`src/rtl/raxm_pkg.sv`:
```
// Shared address map, state encoding and bus payload for the RAxM initiator/responder pair.
package raxm_pkg;

  localparam int unsigned RAXM_OP_W  = 16;
  localparam int unsigned RAXM_ADR_W = 32;
  localparam int unsigned RAXM_DAT_W = 32;
  localparam int unsigned RAXM_SEL_W = 4;
  localparam int unsigned RAXM_TMO_W = 8;

  localparam logic [RAXM_ADR_W-1:0] RAXM_OFS_OPA = 32'h0000_0000;
  localparam logic [RAXM_ADR_W-1:0] RAXM_OFS_OPB = 32'h0000_0004;
  localparam logic [RAXM_ADR_W-1:0] RAXM_OFS_RES = 32'h0000_0008;

  typedef enum logic [2:0] {
    ST_IDLE,
    ST_WR_A,
    ST_WR_B,
    ST_RD_RES,
    ST_RESP
  } raxm_init_state_t;

  typedef struct packed {
    logic                  cyc;
    logic                  we;
    logic [RAXM_SEL_W-1:0] sel;
    logic [RAXM_ADR_W-1:0] adr;
    logic [RAXM_DAT_W-1:0] dat;
  } raxm_wb_req_t;

  // Bus request driven while resident in a given state; all-zero outside bus states.
  function automatic raxm_wb_req_t raxm_bus_req(
    input raxm_init_state_t      st,
    input logic [RAXM_ADR_W-1:0] base,
    input logic [RAXM_OP_W-1:0]  op_a,
    input logic [RAXM_OP_W-1:0]  op_b
  );
    raxm_wb_req_t r;
    r = '0;
    unique case (st)
      ST_WR_A: begin
        r.cyc = 1'b1;
        r.we  = 1'b1;
        r.sel = 4'hF;
        r.adr = base + RAXM_OFS_OPA;
        r.dat = 32'(op_a);
      end
      ST_WR_B: begin
        r.cyc = 1'b1;
        r.we  = 1'b1;
        r.sel = 4'hF;
        r.adr = base + RAXM_OFS_OPB;
        r.dat = 32'(op_b);
      end
      ST_RD_RES: begin
        r.cyc = 1'b1;
        r.sel = 4'hF;
        r.adr = base + RAXM_OFS_RES;
      end
      default: r = '0;
    endcase
    return r;
  endfunction

endpackage

```
`src/rtl/wb_raxm_initiator_if.sv`:
```
// Wishbone classic bus bundle between the RAxM initiator and its responder.
interface wb_raxm_initiator_if;
  import raxm_pkg::*;

  logic                  cyc;
  logic                  stb;
  logic                  we;
  logic [RAXM_SEL_W-1:0] sel;
  logic [RAXM_ADR_W-1:0] adr;
  logic [RAXM_DAT_W-1:0] dat_w;
  logic [RAXM_DAT_W-1:0] dat_r;
  logic                  ack;

  modport master (output cyc, stb, we, sel, adr, dat_w, input dat_r, ack);
  modport slave  (input cyc, stb, we, sel, adr, dat_w, output dat_r, ack);
endinterface

```
`src/rtl/wb_raxm_timeout.sv`:
```
// Per-transfer wait counter; expired_o flags the cycle in which the count sits at LIMIT-1.
module wb_raxm_timeout
  import raxm_pkg::*;
#(
  parameter int unsigned LIMIT = 16
) (
  input  logic clk_i,
  input  logic rst_ni,
  input  logic clr_i,
  input  logic en_i,
  output logic expired_o
);

  logic [RAXM_TMO_W-1:0] cnt_q, cnt_d;
  logic                  expired_q, expired_d;

  // Counting stops at the limit; the owner clears on every state change.
  always_comb begin
    cnt_d = cnt_q;
    if (clr_i) begin
      cnt_d = '0;
    end else if (en_i && !expired_q) begin
      cnt_d = cnt_q + 8'd1;
    end
    expired_d = (cnt_d == RAXM_TMO_W'(LIMIT - 1));
  end

  always_ff @(posedge clk_i or negedge rst_ni) begin
    if (!rst_ni) begin
      cnt_q     <= '0;
      expired_q <= 1'b0;
    end else begin
      cnt_q     <= cnt_d;
      expired_q <= expired_d;
    end
  end

  assign expired_o = expired_q;

endmodule

```
`src/rtl/wb_raxm_initiator.sv`:
```
// Wishbone classic initiator: writes operand A, operand B, reads the product from wb_RAxM
// for each accepted command, returning product or timeout error on the response port.
module wb_raxm_initiator
  import raxm_pkg::*;
#(
  parameter logic [RAXM_ADR_W-1:0] BASE_ADR       = 32'h3000_0000,
  parameter int unsigned           TIMEOUT_CYCLES = 16
) (
  input  logic                  wb_clk_i,
  input  logic                  wb_rst_ni,
  input  logic                  cmd_valid_i,
  output logic                  cmd_ready_o,
  input  logic [RAXM_OP_W-1:0]  cmd_op_a_i,
  input  logic [RAXM_OP_W-1:0]  cmd_op_b_i,
  output logic                  rsp_valid_o,
  input  logic                  rsp_ready_i,
  output logic [RAXM_DAT_W-1:0] rsp_data_o,
  output logic                  rsp_err_o,
  wb_raxm_initiator_if.master   wbm
);

  raxm_init_state_t      state_q, state_d;
  logic [RAXM_OP_W-1:0]  op_a_q, op_a_d;
  logic [RAXM_OP_W-1:0]  op_b_q, op_b_d;
  raxm_wb_req_t          req_q, req_d;
  logic                  cmd_ready_q, cmd_ready_d;
  logic                  rsp_valid_q, rsp_valid_d;
  logic [RAXM_DAT_W-1:0] rsp_data_q, rsp_data_d;
  logic                  rsp_err_q, rsp_err_d;
  logic                  tmo_clr_c, tmo_en_c, tmo_expired;

  wb_raxm_timeout #(
    .LIMIT (TIMEOUT_CYCLES)
  ) u_timeout (
    .clk_i     (wb_clk_i),
    .rst_ni    (wb_rst_ni),
    .clr_i     (tmo_clr_c),
    .en_i      (tmo_en_c),
    .expired_o (tmo_expired)
  );

  // Next-state and registered-output decode; ack takes priority over a coincident timeout.
  always_comb begin
    state_d    = state_q;
    op_a_d     = op_a_q;
    op_b_d     = op_b_q;
    rsp_data_d = rsp_data_q;
    rsp_err_d  = rsp_err_q;

    unique case (state_q)
      ST_IDLE: begin
        if (cmd_valid_i && cmd_ready_q) begin
          op_a_d  = cmd_op_a_i;
          op_b_d  = cmd_op_b_i;
          state_d = ST_WR_A;
        end
      end
      ST_WR_A: begin
        if (wbm.ack) begin
          state_d = ST_WR_B;
        end else if (tmo_expired) begin
          rsp_err_d  = 1'b1;
          rsp_data_d = '0;
          state_d    = ST_RESP;
        end
      end
      ST_WR_B: begin
        if (wbm.ack) begin
          state_d = ST_RD_RES;
        end else if (tmo_expired) begin
          rsp_err_d  = 1'b1;
          rsp_data_d = '0;
          state_d    = ST_RESP;
        end
      end
      ST_RD_RES: begin
        if (wbm.ack) begin
          rsp_data_d = wbm.dat_r;
          rsp_err_d  = 1'b0;
          state_d    = ST_RESP;
        end else if (tmo_expired) begin
          rsp_err_d  = 1'b1;
          rsp_data_d = '0;
          state_d    = ST_RESP;
        end
      end
      ST_RESP: begin
        if (rsp_ready_i) begin
          state_d = ST_IDLE;
        end
      end
      default: state_d = ST_IDLE;
    endcase

    req_d       = raxm_bus_req(state_d, BASE_ADR, op_a_d, op_b_d);
    cmd_ready_d = (state_d == ST_IDLE);
    rsp_valid_d = (state_d == ST_RESP);
    tmo_clr_c   = (state_d != state_q);
    tmo_en_c    = req_q.cyc && !wbm.ack;
  end

  always_ff @(posedge wb_clk_i or negedge wb_rst_ni) begin
    if (!wb_rst_ni) begin
      state_q     <= ST_IDLE;
      op_a_q      <= '0;
      op_b_q      <= '0;
      req_q       <= '0;
      cmd_ready_q <= 1'b1;
      rsp_valid_q <= 1'b0;
      rsp_data_q  <= '0;
      rsp_err_q   <= 1'b0;
    end else begin
      state_q     <= state_d;
      op_a_q      <= op_a_d;
      op_b_q      <= op_b_d;
      req_q       <= req_d;
      cmd_ready_q <= cmd_ready_d;
      rsp_valid_q <= rsp_valid_d;
      rsp_data_q  <= rsp_data_d;
      rsp_err_q   <= rsp_err_d;
    end
  end

  assign wbm.cyc   = req_q.cyc;
  assign wbm.stb   = req_q.cyc;
  assign wbm.we    = req_q.we;
  assign wbm.sel   = req_q.sel;
  assign wbm.adr   = req_q.adr;
  assign wbm.dat_w = req_q.dat;

  assign cmd_ready_o = cmd_ready_q;
  assign rsp_valid_o = rsp_valid_q;
  assign rsp_data_o  = rsp_data_q;
  assign rsp_err_o   = rsp_err_q;

endmodule
```
`src/flat_wrapper.sv`:
```
// flat-port wrapper written by rule: the top's interface ports become plain ports
module wb_raxm_initiator_flat import raxm_pkg::*;
#(
  parameter logic [RAXM_ADR_W-1:0] BASE_ADR       = 32'h3000_0000,
  parameter int unsigned           TIMEOUT_CYCLES = 16
)
  (wb_clk_i, wb_rst_ni, cmd_valid_i, cmd_ready_o, cmd_op_a_i, cmd_op_b_i, rsp_valid_o, rsp_ready_i, rsp_data_o, rsp_err_o, wbm_cyc, wbm_stb, wbm_we, wbm_sel, wbm_adr, wbm_dat_w, wbm_dat_r, wbm_ack);
  wb_raxm_initiator_if wbm_i ();
  input  logic wb_clk_i;
  input  logic wb_rst_ni;
  input  logic cmd_valid_i;
  output logic cmd_ready_o;
  input  logic [RAXM_OP_W-1:0] cmd_op_a_i;
  input  logic [RAXM_OP_W-1:0] cmd_op_b_i;
  output logic rsp_valid_o;
  input  logic rsp_ready_i;
  output logic [RAXM_DAT_W-1:0] rsp_data_o;
  output logic rsp_err_o;
  output wire logic [$bits(wbm_i.cyc)-1:0] wbm_cyc;
  output wire logic [$bits(wbm_i.stb)-1:0] wbm_stb;
  output wire logic [$bits(wbm_i.we)-1:0] wbm_we;
  output wire logic [$bits(wbm_i.sel)-1:0] wbm_sel;
  output wire logic [$bits(wbm_i.adr)-1:0] wbm_adr;
  output wire logic [$bits(wbm_i.dat_w)-1:0] wbm_dat_w;
  input wire logic [$bits(wbm_i.dat_r)-1:0] wbm_dat_r;
  input wire logic [$bits(wbm_i.ack)-1:0] wbm_ack;
  assign wbm_cyc = wbm_i.cyc;
  assign wbm_stb = wbm_i.stb;
  assign wbm_we = wbm_i.we;
  assign wbm_sel = wbm_i.sel;
  assign wbm_adr = wbm_i.adr;
  assign wbm_dat_w = wbm_i.dat_w;
  assign wbm_i.dat_r = wbm_dat_r;
  assign wbm_i.ack = wbm_ack;
  wb_raxm_initiator #(.BASE_ADR(BASE_ADR), .TIMEOUT_CYCLES(TIMEOUT_CYCLES)) u_core (.wb_clk_i(wb_clk_i), .wb_rst_ni(wb_rst_ni), .cmd_valid_i(cmd_valid_i), .cmd_ready_o(cmd_ready_o), .cmd_op_a_i(cmd_op_a_i), .cmd_op_b_i(cmd_op_b_i), .rsp_valid_o(rsp_valid_o), .rsp_ready_i(rsp_ready_i), .rsp_data_o(rsp_data_o), .rsp_err_o(rsp_err_o), .wbm(wbm_i));
endmodule
```
`config.mk`:
```
export PLATFORM = ihp-sg13g2
export DESIGN_NAME = wb_raxm_initiator_flat
export DESIGN_NICKNAME = d
export VERILOG_FILES = /design/src/rtl/raxm_pkg.sv /design/src/rtl/wb_raxm_initiator_if.sv /design/src/rtl/wb_raxm_timeout.sv /design/src/rtl/wb_raxm_initiator.sv /design/src/flat_wrapper.sv
export SDC_FILE = /design/constraint.sdc
export NUM_CORES = 1
export LEC_CHECK = 0
export BUFFER_PORTS_ARGS = -buffer_cell sg13g2_buf_2
export CORE_ASPECT_RATIO = 0.6
export CORE_MARGIN = 20
export CORE_UTILIZATION = 50
export DETAILED_ROUTE_END_ITERATION = 7
export PLACE_DENSITY = 0.8
export SETUP_SLACK_MARGIN = 0.05
export SYNTH_ARGS = -nofsm -noshare
export SYNTH_HDL_FRONTEND = slang
export SYNTH_SLANG_ARGS = --single-unit
```
`constraint.sdc`:
```
create_clock -name wb_clk_i -period 1.18 [get_ports wb_clk_i]
set_input_delay 0.177 -clock wb_clk_i [delete_from_list [all_inputs] [get_ports wb_clk_i]]
set_output_delay 0.177 -clock wb_clk_i [all_outputs]
set_load 0.01 [all_outputs]
```
After elaboration in Yosys (flattened, before gate mapping)
Index checks and enable logic that the tools add are counted.
W data, S select, Z words.
{"block": "op_classes", "mux": 25, "n_addsub": 1, "reduce_logical": 12, "n_eq_ne": 11}
{"op": "$pmux W36 S3", "n": 1}
{"op": "$mux W32", "n": 3}
{"op": "$mux W16", "n": 4}
{"op": "$pmux W32 S2", "n": 1}
{"op": "$pmux W16 S2", "n": 1}
{"op": "$mux W3", "n": 6}
{"op": "$mux W8", "n": 2}
{"op": "$pmux W3 S5", "n": 1}
{"op": "$eq A3 B2 Y1 const B", "n": 4}
{"op": "$add A8 B1 Y8 const B", "n": 1}
{"op": "$eq A8 B4 Y1 const B", "n": 1}
{"op": "$eq A3 B1 Y1 const B", "n": 2}
{"op": "$eq A3 B3 Y1 const B", "n": 2}
{"op": "$logic_not A3 Y1", "n": 2}
{"op": "$mux W1", "n": 5}
{"op": "$reduce_or A2 Y1", "n": 2}
{"op": "$logic_and A1 B1 Y1", "n": 3}
{"op": "$ne A3 B3 Y1", "n": 1}
{"op": "$reduce_or A3 Y1", "n": 1}
{"op": "$logic_not A1 Y1", "n": 2}
{"op": "$ne A2 B2 Y1 const B", "n": 1}
{"op": "$pmux W1 S2", "n": 1}
{"op": "$reduce_and A2 Y1", "n": 1}
{"op": "$reduce_bool A2 Y1", "n": 1}
{"block": "word_totals", "in_bits": 69, "word_cells": 63, "out_inout_bits": 106, "regBits": 133}

Logic depth before layout (Yosys ltp)
Gate-level depths: netlist of the first run.
{"block": "depth", "word_depth": 6, "ltp_mapped": 8, "ltp_nobuf": 5}

Cells and area by module
From an unflattened synthesis of the first run, not the netlist that was laid out.
{"block": "hier_totals", "hier_cells": 451, "hier_area_um2": 7873.2}
{"module": "wb_raxm_initiator", "instances": 1, "cells_each": 405, "area_per_inst_um2": 7040.4}
{"module": "wb_raxm_timeout", "instances": 1, "cells_each": 46, "area_per_inst_um2": 832.8}

Worst setup path before layout of the first run
OpenSTA, ideal clock, no wires.
{"block": "synth_timing", "path_kind": "register -> register", "start": "reg u_core.state_q[1]", "end": "reg u_core.req_q, in the netlist u_core.wbm.dat_w[15]", "arrival_ps": 914, "path_slack_ps": 148, "path_stages_with_launch": 9, "path_buffers": 3, "period_less_slack_ps": 1032, "cell_sequence": "dfrbpq_1 -> buf_8 -> nor2_2 -> and3_1 -> buf_8 -> buf_8 -> mux2_2 -> a22oi_1 -> inv_1"}
{"element": "start: declaration", "line": "wb_raxm_initiator.sv:22", "text": "raxm_init_state_t state_q, state_d;"}
{"element": "start signal: assignment", "line": "wb_raxm_initiator.sv:113", "text": "state_q <= state_d;"}
{"element": "end signal: assignment", "line": "wb_raxm_initiator.sv:116", "text": "req_q <= req_d;"}
{"element": "end: declaration", "line": "wb_raxm_initiator.sv:25", "text": "raxm_wb_req_t req_q, req_d;"}

==> results of run 1 <==
[worst max-delay path, cell delays in order (launching register included)]
cell and delay [ns]:
dfrbpq_1 0.19, buf_2 0.14, inv_1 0.10, a21oi_2 0.19, buf_1 0.13, buf_1 0.09
nand2_1 0.07, a22oi_1 0.10
[synth_stat cells (all sizes together)]
| cell | instances | area share [%] |
|---|---|---|
| inv | 52 | 3.5 |
| xnor2 | 2 | 0.36 |
| nor4 | 1 | 0.14 |
| mux2 | 32 | 7.8 |
| nor3 | 1 | 0.11 |
| and2 | 1 | 0.11 |
| nand4 | 2 | 0.27 |
| nand2b | 2 | 0.23 |
| tielo | 1 | 0.091 |
| a22oi | 49 | 6.6 |
| dfrbpq | 98 | 60 |
| and4 | 2 | 0.36 |
| nor2 | 18 | 1.8 |
| xor2 | 6 | 1.1 |
| buf | 72 | 10 |
| o21ai | 8 | 0.91 |
| nand3 | 3 | 0.34 |
| and3 | 2 | 0.32 |
| or2 | 3 | 0.34 |
| nand2 | 41 | 3.7 |
| nand3b | 1 | 0.16 |
| a21oi | 8 | 1.0 |
| nor2b | 4 | 0.45 |
[power by group]
part	switching (mW)	internal [mW]
combinational	1.76	1.91
sequential	0.383	6.41
clock	1.00	2.06
[final cells by class]
class                           instances  area [sq um]
Clock buffer                           17           749
Clock inverter                         14          76.2
Fill cell                             672          5060
Inverter                               52           283
Multi-Input combinational cell        186          2110
Sequential cell                        98          4800
Tie cell                               44           319
Timing Repair Buffer                  201          1970
[per-stage QoR]
| step | cell area (sq um) | worst slack, ns | instances | power [mW] |
|---|---|---|---|---|
| floorplan | 8310 | 0.148 | 452 | 9.01 |
| global placement | 9320 | 0.0668 | 566 | 10.1 |
| detailed placement | 9320 | 0.0200 | 566 | 10.3 |
| CTS | 10200 | 0.0241 | 600 | 13.4 |
| global route | 10300 | -0.0456 | 612 | 14.1 |
| finish | 10300 | 0.0490 | 612 | 13.5 |
[repair_timing]
action                     4_1_cts  5_1_grt
resized for setup                4       10
pin swaps                        0        3
setup endpoints to repair       10       42
setup buffers                    3       12
[worst paths after layout]
path	start	to	slack [ns]	cells past startpoint
max reg2reg	u_core.rsp_valid_o	u_core.rsp_data_o[25]	0.05	7
min in group asynchronous	wb_rst_ni	u_core.wbm.dat_w[5]	0.24	2
min	wbm_dat_r[10]	u_core.rsp_data_o[10]	0.05	3
max in group asynchronous	wb_rst_ni	u_core.rsp_data_o[31]	0.59	3
max	u_core.rsp_valid_o	u_core.rsp_data_o[25]	0.05	7
min reg2reg	u_core.rsp_data_o[27]	u_core.rsp_data_o[27]	0.30	2
[cell families (layout without fill, tap and decap cells)]
logic type                count (synthesis)  in the layout
AOI/OAI and AO/OA                        65             65
xor gates and xnor gates                  8              8
buffers and inverters                   124            284
DFF                                      98             98
muxes                                    32             32
other                                     1             44
and+or+nand+nor                          81             81
[flip-flops by register name (all words and copies together) (netlist names), 2 cells and up]
signal	cells
u_core.rsp_data_o	32
u_core.op_a_q	16
u_core.op_b_q	16
u_core.wbm.dat_w	16
u_core.u_timeout.cnt_q	8
u_core.state_q	2
u_core.wbm.adr	2
[per-layer routing]
metal	global-route usage, %	wire [um]
Metal2	19.3	9180
Metal3	13.3	7960
Metal4	0	352
Metal5	0	0
==> summary.md, run 1 <==
The flow ran to the end, but the final reports show violations. The final reports fail on fanout limit. After layout, the minimum clock period comes to 1.13 ns. For the worst setup path, the data arrival time is 1.29 ns. The kind of start point of the critical path was a register. Summing every instance area after synthesis gives 8000 sq um.

For this block, the initial DRC count from the detailed router was 126. The run gives 3561 as the via count of the first global-routing pass. Summed over all layers, the global routing overflow is 0. The count of nets left with antenna violations once routing finished came out at 0. The clock reaches the later pin of the worst-skew pair after 0.30 ns. The relative slew slack is 90.7%. The area of the die came out at 28100 sq um. The y dimension of the die came out at 138 um. The run gives 4 as the H-tree depth. The post-route netlist has 35.0% of its cells at a drive strength greater than 1.

Number of vias per cell after detailed routing: 5.49. The die is 203 um wide. The core region is 15400 sq um. Leaving out fill and tap cells, the most frequent cells in the layout are buf_2 (143), dfrbpq_1 (96), inv_1 (66). The post-synthesis average cell area was 19.6 sq um. Number of max-fanout violations in the final report: 1. The logs give 0 for the number of antenna violations at the first check in global routing and 175 for the total I/O pin count. The antenna diode instance count came out at 0. Leaving out fill and tap cells, the most frequent cell in the layout is buf_2. Final hold analysis gives a worst-case slack of 0.0486 ns.

The basic-gate share of the synthesized area counting and, or, nand and nor cells works out to 8.32%. The clock net in this run drives a total of 98 sinks. For this design the static power due to leakage is 411 nW. Data on the critical path is required at its endpoint by 1.33 ns.

Quantity of I/O buffers inserted on ports: 130. The area growth from synthesis to final layout is 29.0%, and the pin count of the biggest net entering global routing is 17. In the routed design, unresolved DRC markers number 0. Across the run, the number of max-cap violations was 0. The well-tap cell count was 0; the worst voltage drop across the vdd grid was 0.0206 V.

The worst hold-check path type is input port to register. The post-synthesis compound-gate area fraction came out at 8.60%. The category of the most critical setup path is register to register. Detailed routing inserted a total of 3359 vias.

Sort of element at the end of the critical path: a register. The first global-routing pass estimated 25.6 mm of wire. Cells fill 67.1% of the core in the end. The clock tree root buffer cell was buf_8. The final layout contains routed wiring with a total length of 17.5 mm. Across the routed clock network, the largest skew measured is 0.0102 ns. After detailed routing, the average wire length per cell comes to 28.6 um. The net count of the finished layout is 669. The total negative slack for setup checks was 0 ns.

The dominant combinational cell family by area after synthesis is buffers and inverters. The run gives 25 as the row count. TritonCTS built the clock tree. The multiplexer share of the synthesized area came out at 7.85%. At the pin with the least slew margin, the transition time is 0.232 ns. Before antenna repair, the detailed router went through 4 iterations. The clock transition at the registers of the reported paths is 0.03 ns.

The post-synthesis instance total was 409. Routability-driven placement finished with a final weighted congestion of 0.596. The final critical path takes up 95.8% of the cycle. The logs give 2 for the number of buffers on the longest clock path and 884 MHz for the maximum clock rate. Hold violation count in the final report: 0.

The half-perimeter wire length after detailed placement came out at 13.7 mm. Of the synthesized area, sequential elements account for 60.0%. For this design, the CTS-stage hold fixing added 0 buffers.

Synthesis instantiated 30 different standard cells from the library. The max-slew violation count was 0; the power density over cell area was 1310 nW/um^2. The CTS buffer count was 17; the number of flip-flops and latches in the synthesized netlist was 98.

The count of synthesis-stage warnings from yosys is 1, and the highest fanout seen on the critical path is 8. Setup violations remaining at the end of the flow were counted as 0. Across every metal layer, demand over resource in global routing totals 7.98%. Setup repair after global routing could not meet its margin everywhere. The post-synthesis xor/xnor area fraction was 1.45%; the effective utilization at floorplan was 52.0%.
(Power assumes the default switching activity.)
==> run 2: changes to the inputs <==
--- a/config.mk
+++ b/config.mk
@@ -6,10 +6,11 @@
 export NUM_CORES = 1
 export LEC_CHECK = 0
 export BUFFER_PORTS_ARGS = -buffer_cell sg13g2_buf_2
-export CORE_ASPECT_RATIO = 0.6
+export CORE_ASPECT_RATIO = 1.5
 export CORE_MARGIN = 20
 export CORE_UTILIZATION = 50
 export DETAILED_ROUTE_END_ITERATION = 7
+export HOLD_SLACK_MARGIN = 0.1
 export PLACE_DENSITY = 0.8
 export SETUP_SLACK_MARGIN = 0.05
 export SYNTH_ARGS = -nofsm -noshare
==> summary.md, run 2 (synthesized netlist as in run 1, its figures left out) <==
The flow ran to the end, but the final reports show violations. The checks that failed: fanout limit. The sort of element at the end of the critical path was a register. The run gives 51.5% as the effective utilization at floorplan. In this run the standard cell core region covers 15500 sq um.

Net count of the finished layout: 730. The detailed-route via count was 3721. TritonCTS built the clock tree. Once layout is complete, the utilization of the core stands at 72.4%. The min-delay analysis places its worst path in the category input port to register. From left edge to right edge, the die measures 143 um. The signal on the critical path passes through nor2_1, and3_2, buf_8, buf_8, mux2_2, a22oi_1, inv_1. For the number of max-fanout violations in the final report, the log shows 1.

Count of antenna-violating nets left after detailed routing: 0. Summed over all layers, the routed wires come to 18.8 mm. In the layout the commonest cells are buf_2 (149), dfrbpq_1 (96), inv_1 (66). The instance count after placement with tap cells included was 572; the number of buffers on the longest clock path was 2.

The tools report the row count as 40. The worst voltage drop across the vdd grid is 0.0133 V, and the maximum clock rate is 890 MHz. For this design, the sink count on the clock tree is 98. The cell count of the worst hold path came out at 2.

After routing, the total negative slack on setup checks comes to 0 ns. Compared with the post-synthesis result, the final layout area differs by 40.5%. The first global-routing pass estimated 27.6 mm of wire. The run gives 175 as the total I/O pin count. Power density over cell area: 1200 nW/um^2.

The placer's final routability congestion estimate is 0.589. Y dimension of the die: 195 um. The run gives 0 as the residual overflow from global routing. Standby leakage power: 378 nW.

The highest fanout seen on the critical path came out at 8. The per-cell routed wire length was 28.0 um. The run gives 0 as the hold violation count in the final report.

The tools report the Metal2 wire length as 11.0 mm. For this floorplan the total number of well-tap instances is 0. The cell that appears most often on the critical path is buf_8. The tools report the number of standard cells in the layout, taps in and fillers out as 673. The number of antenna violations at the first check in global routing was 0; the first-pass iteration count of the detailed router was 4. Highest signal layer in the routed design: Metal5.

The slowest stage of the critical path belongs to the cell and3_2. Data arrives at the worst endpoint at 1.30 ns. Counting the buffers created by CTS gives 17. The tools report the routed length on Metal3 as 7.10 mm. STA classifies the critical path startpoint as a register. The period utilization was 95.2%. The cell sitting at the root of the clock tree is a buf_8.

During placement, the flow inserted port buffers numbering 130. For this run, design rule violations remaining after detail routing come to 0. Across every metal layer, demand over resource in global routing totals 9.06%.

Of the cells placed in the final design, the portion with a size suffix greater than 1 is 31.8%. The die covers 27900 sq um. CTS built an H-tree with a depth of 4.

The via count of the first global-routing pass was 3776; the pin count of the biggest net entering global routing was 17. Detailed placement ended at an HPWL of 13.3 mm. Setup violations remaining at the end of the flow were counted as 0. The maximum single-stage delay on the critical path is 0.20 ns, and the detailed-routed wire length on Metal4 is 691 um. Headroom to the max-slew limit came out at 90.1%. Clock skew on the completed layout was measured at 0.00629 ns.

The worst register-to-register path has a depth of 7. The most common library cell in the layout ignoring fill and taps was buf_2. Across the run, the number of max-cap violations was 0. The category of the most critical setup path is register to register.

The tools report the clock latency reported for the late side of the worst-skew pair as 0.29 ns. Setup repair after global routing left no endpoint under its margin. The number of vias per cell after detailed routing is 5.53, and the number of DRC violations after detailed-routing iteration 0 is 338.

The transition time of the tightest slew-check pin is 0.248 ns, and the max-slew violation count is 0. The repair_antennas step left the layout with diodes totalling 0. Subtracting the final worst setup slack from the clock period gives 1.12 ns. The register with the most flip-flops in the layout has 32 of them. At the worst endpoint, the required time is 1.35 ns.

After clock tree synthesis, the clock-pin slew on the worst setup and hold paths is 0.03 ns.
==> run 2: final cells by class <==
| cell class | count | area [sq um] |
|---|---|---|
| Sequential cell | 98 | 4800 |
| Fill cell | 631 | 4290 |
| Timing Repair Buffer | 262 | 2900 |
| Multi-Input combinational cell | 186 | 2110 |
| Clock buffer | 17 | 749 |
| Tie cell | 44 | 319 |
| Inverter | 52 | 283 |
| Clock inverter | 14 | 76.2 |
==> run 2: power by group <==
part | internal, mW | switching [mW] | total, mW
combinational | 1.89 | 1.78 | 3.67
sequential | 6.41 | 0.405 | 6.81
clock | 2.06 | 0.989 | 3.05
total | 10.4 | 3.17 | 13.5
==> run 2: final timing paths <==
path	startpoint	endpoint	slack [ns]
setup / recovery	u_core.rsp_valid_o	u_core.wbm.dat_w[10]	0.06
hold / removal	cmd_op_b_i[7]	u_core.op_b_q[7]	0.11
setup reg to reg	u_core.rsp_valid_o	u_core.wbm.dat_w[10]	0.06
hold reg to reg	u_core.rsp_data_o[15]	u_core.rsp_data_o[15]	0.30
max in group asynchronous	wb_rst_ni	u_core.rsp_data_o[30]	0.60
min in group asynchronous	wb_rst_ni	u_core.wbm.dat_w[1]	0.20
==> run 2: timing repair <==
action | CTS | global route
pin swaps | 2 | 3
setup buffers | 3 | 5
endpoints found under the setup margin | 25 | 48
resized for setup | 4 | 8
hold endpoints to repair | 57 | 5
hold buffers | 57 | 5
==> run 2: stage by stage <==
step	total power, mW	instance area [sq um]	worst slack, ns	hold WS [ns]
CTS	13.4	11100	0.0475	0.101
detailed placement	10.2	9280	0.00573	0.287
global route	14.1	11200	0.0162	0.103
floorplan	9.01	8310	0.148	0.274
finish	13.5	11200	0.0567	0.113
global placement	10.0	9280	0.0362	0.283
==> run 2: critical path, delay by kind of cell, from the launching register on <==
kind	cells	cell delay, ns
AOI/OAI and AO/OA	1	0.11
and+or+nand+nor	2	0.28
muxes	1	0.18
DFF	1	0.18
buffers and inverters	3	0.25
==> run 2: metal layers <==
layer,global-route usage [%],vias to the layer above
Metal1,-,1853
Metal2,25.3,1754
Metal3,12.1,112
Metal4,0.145,2
Metal5,0,-
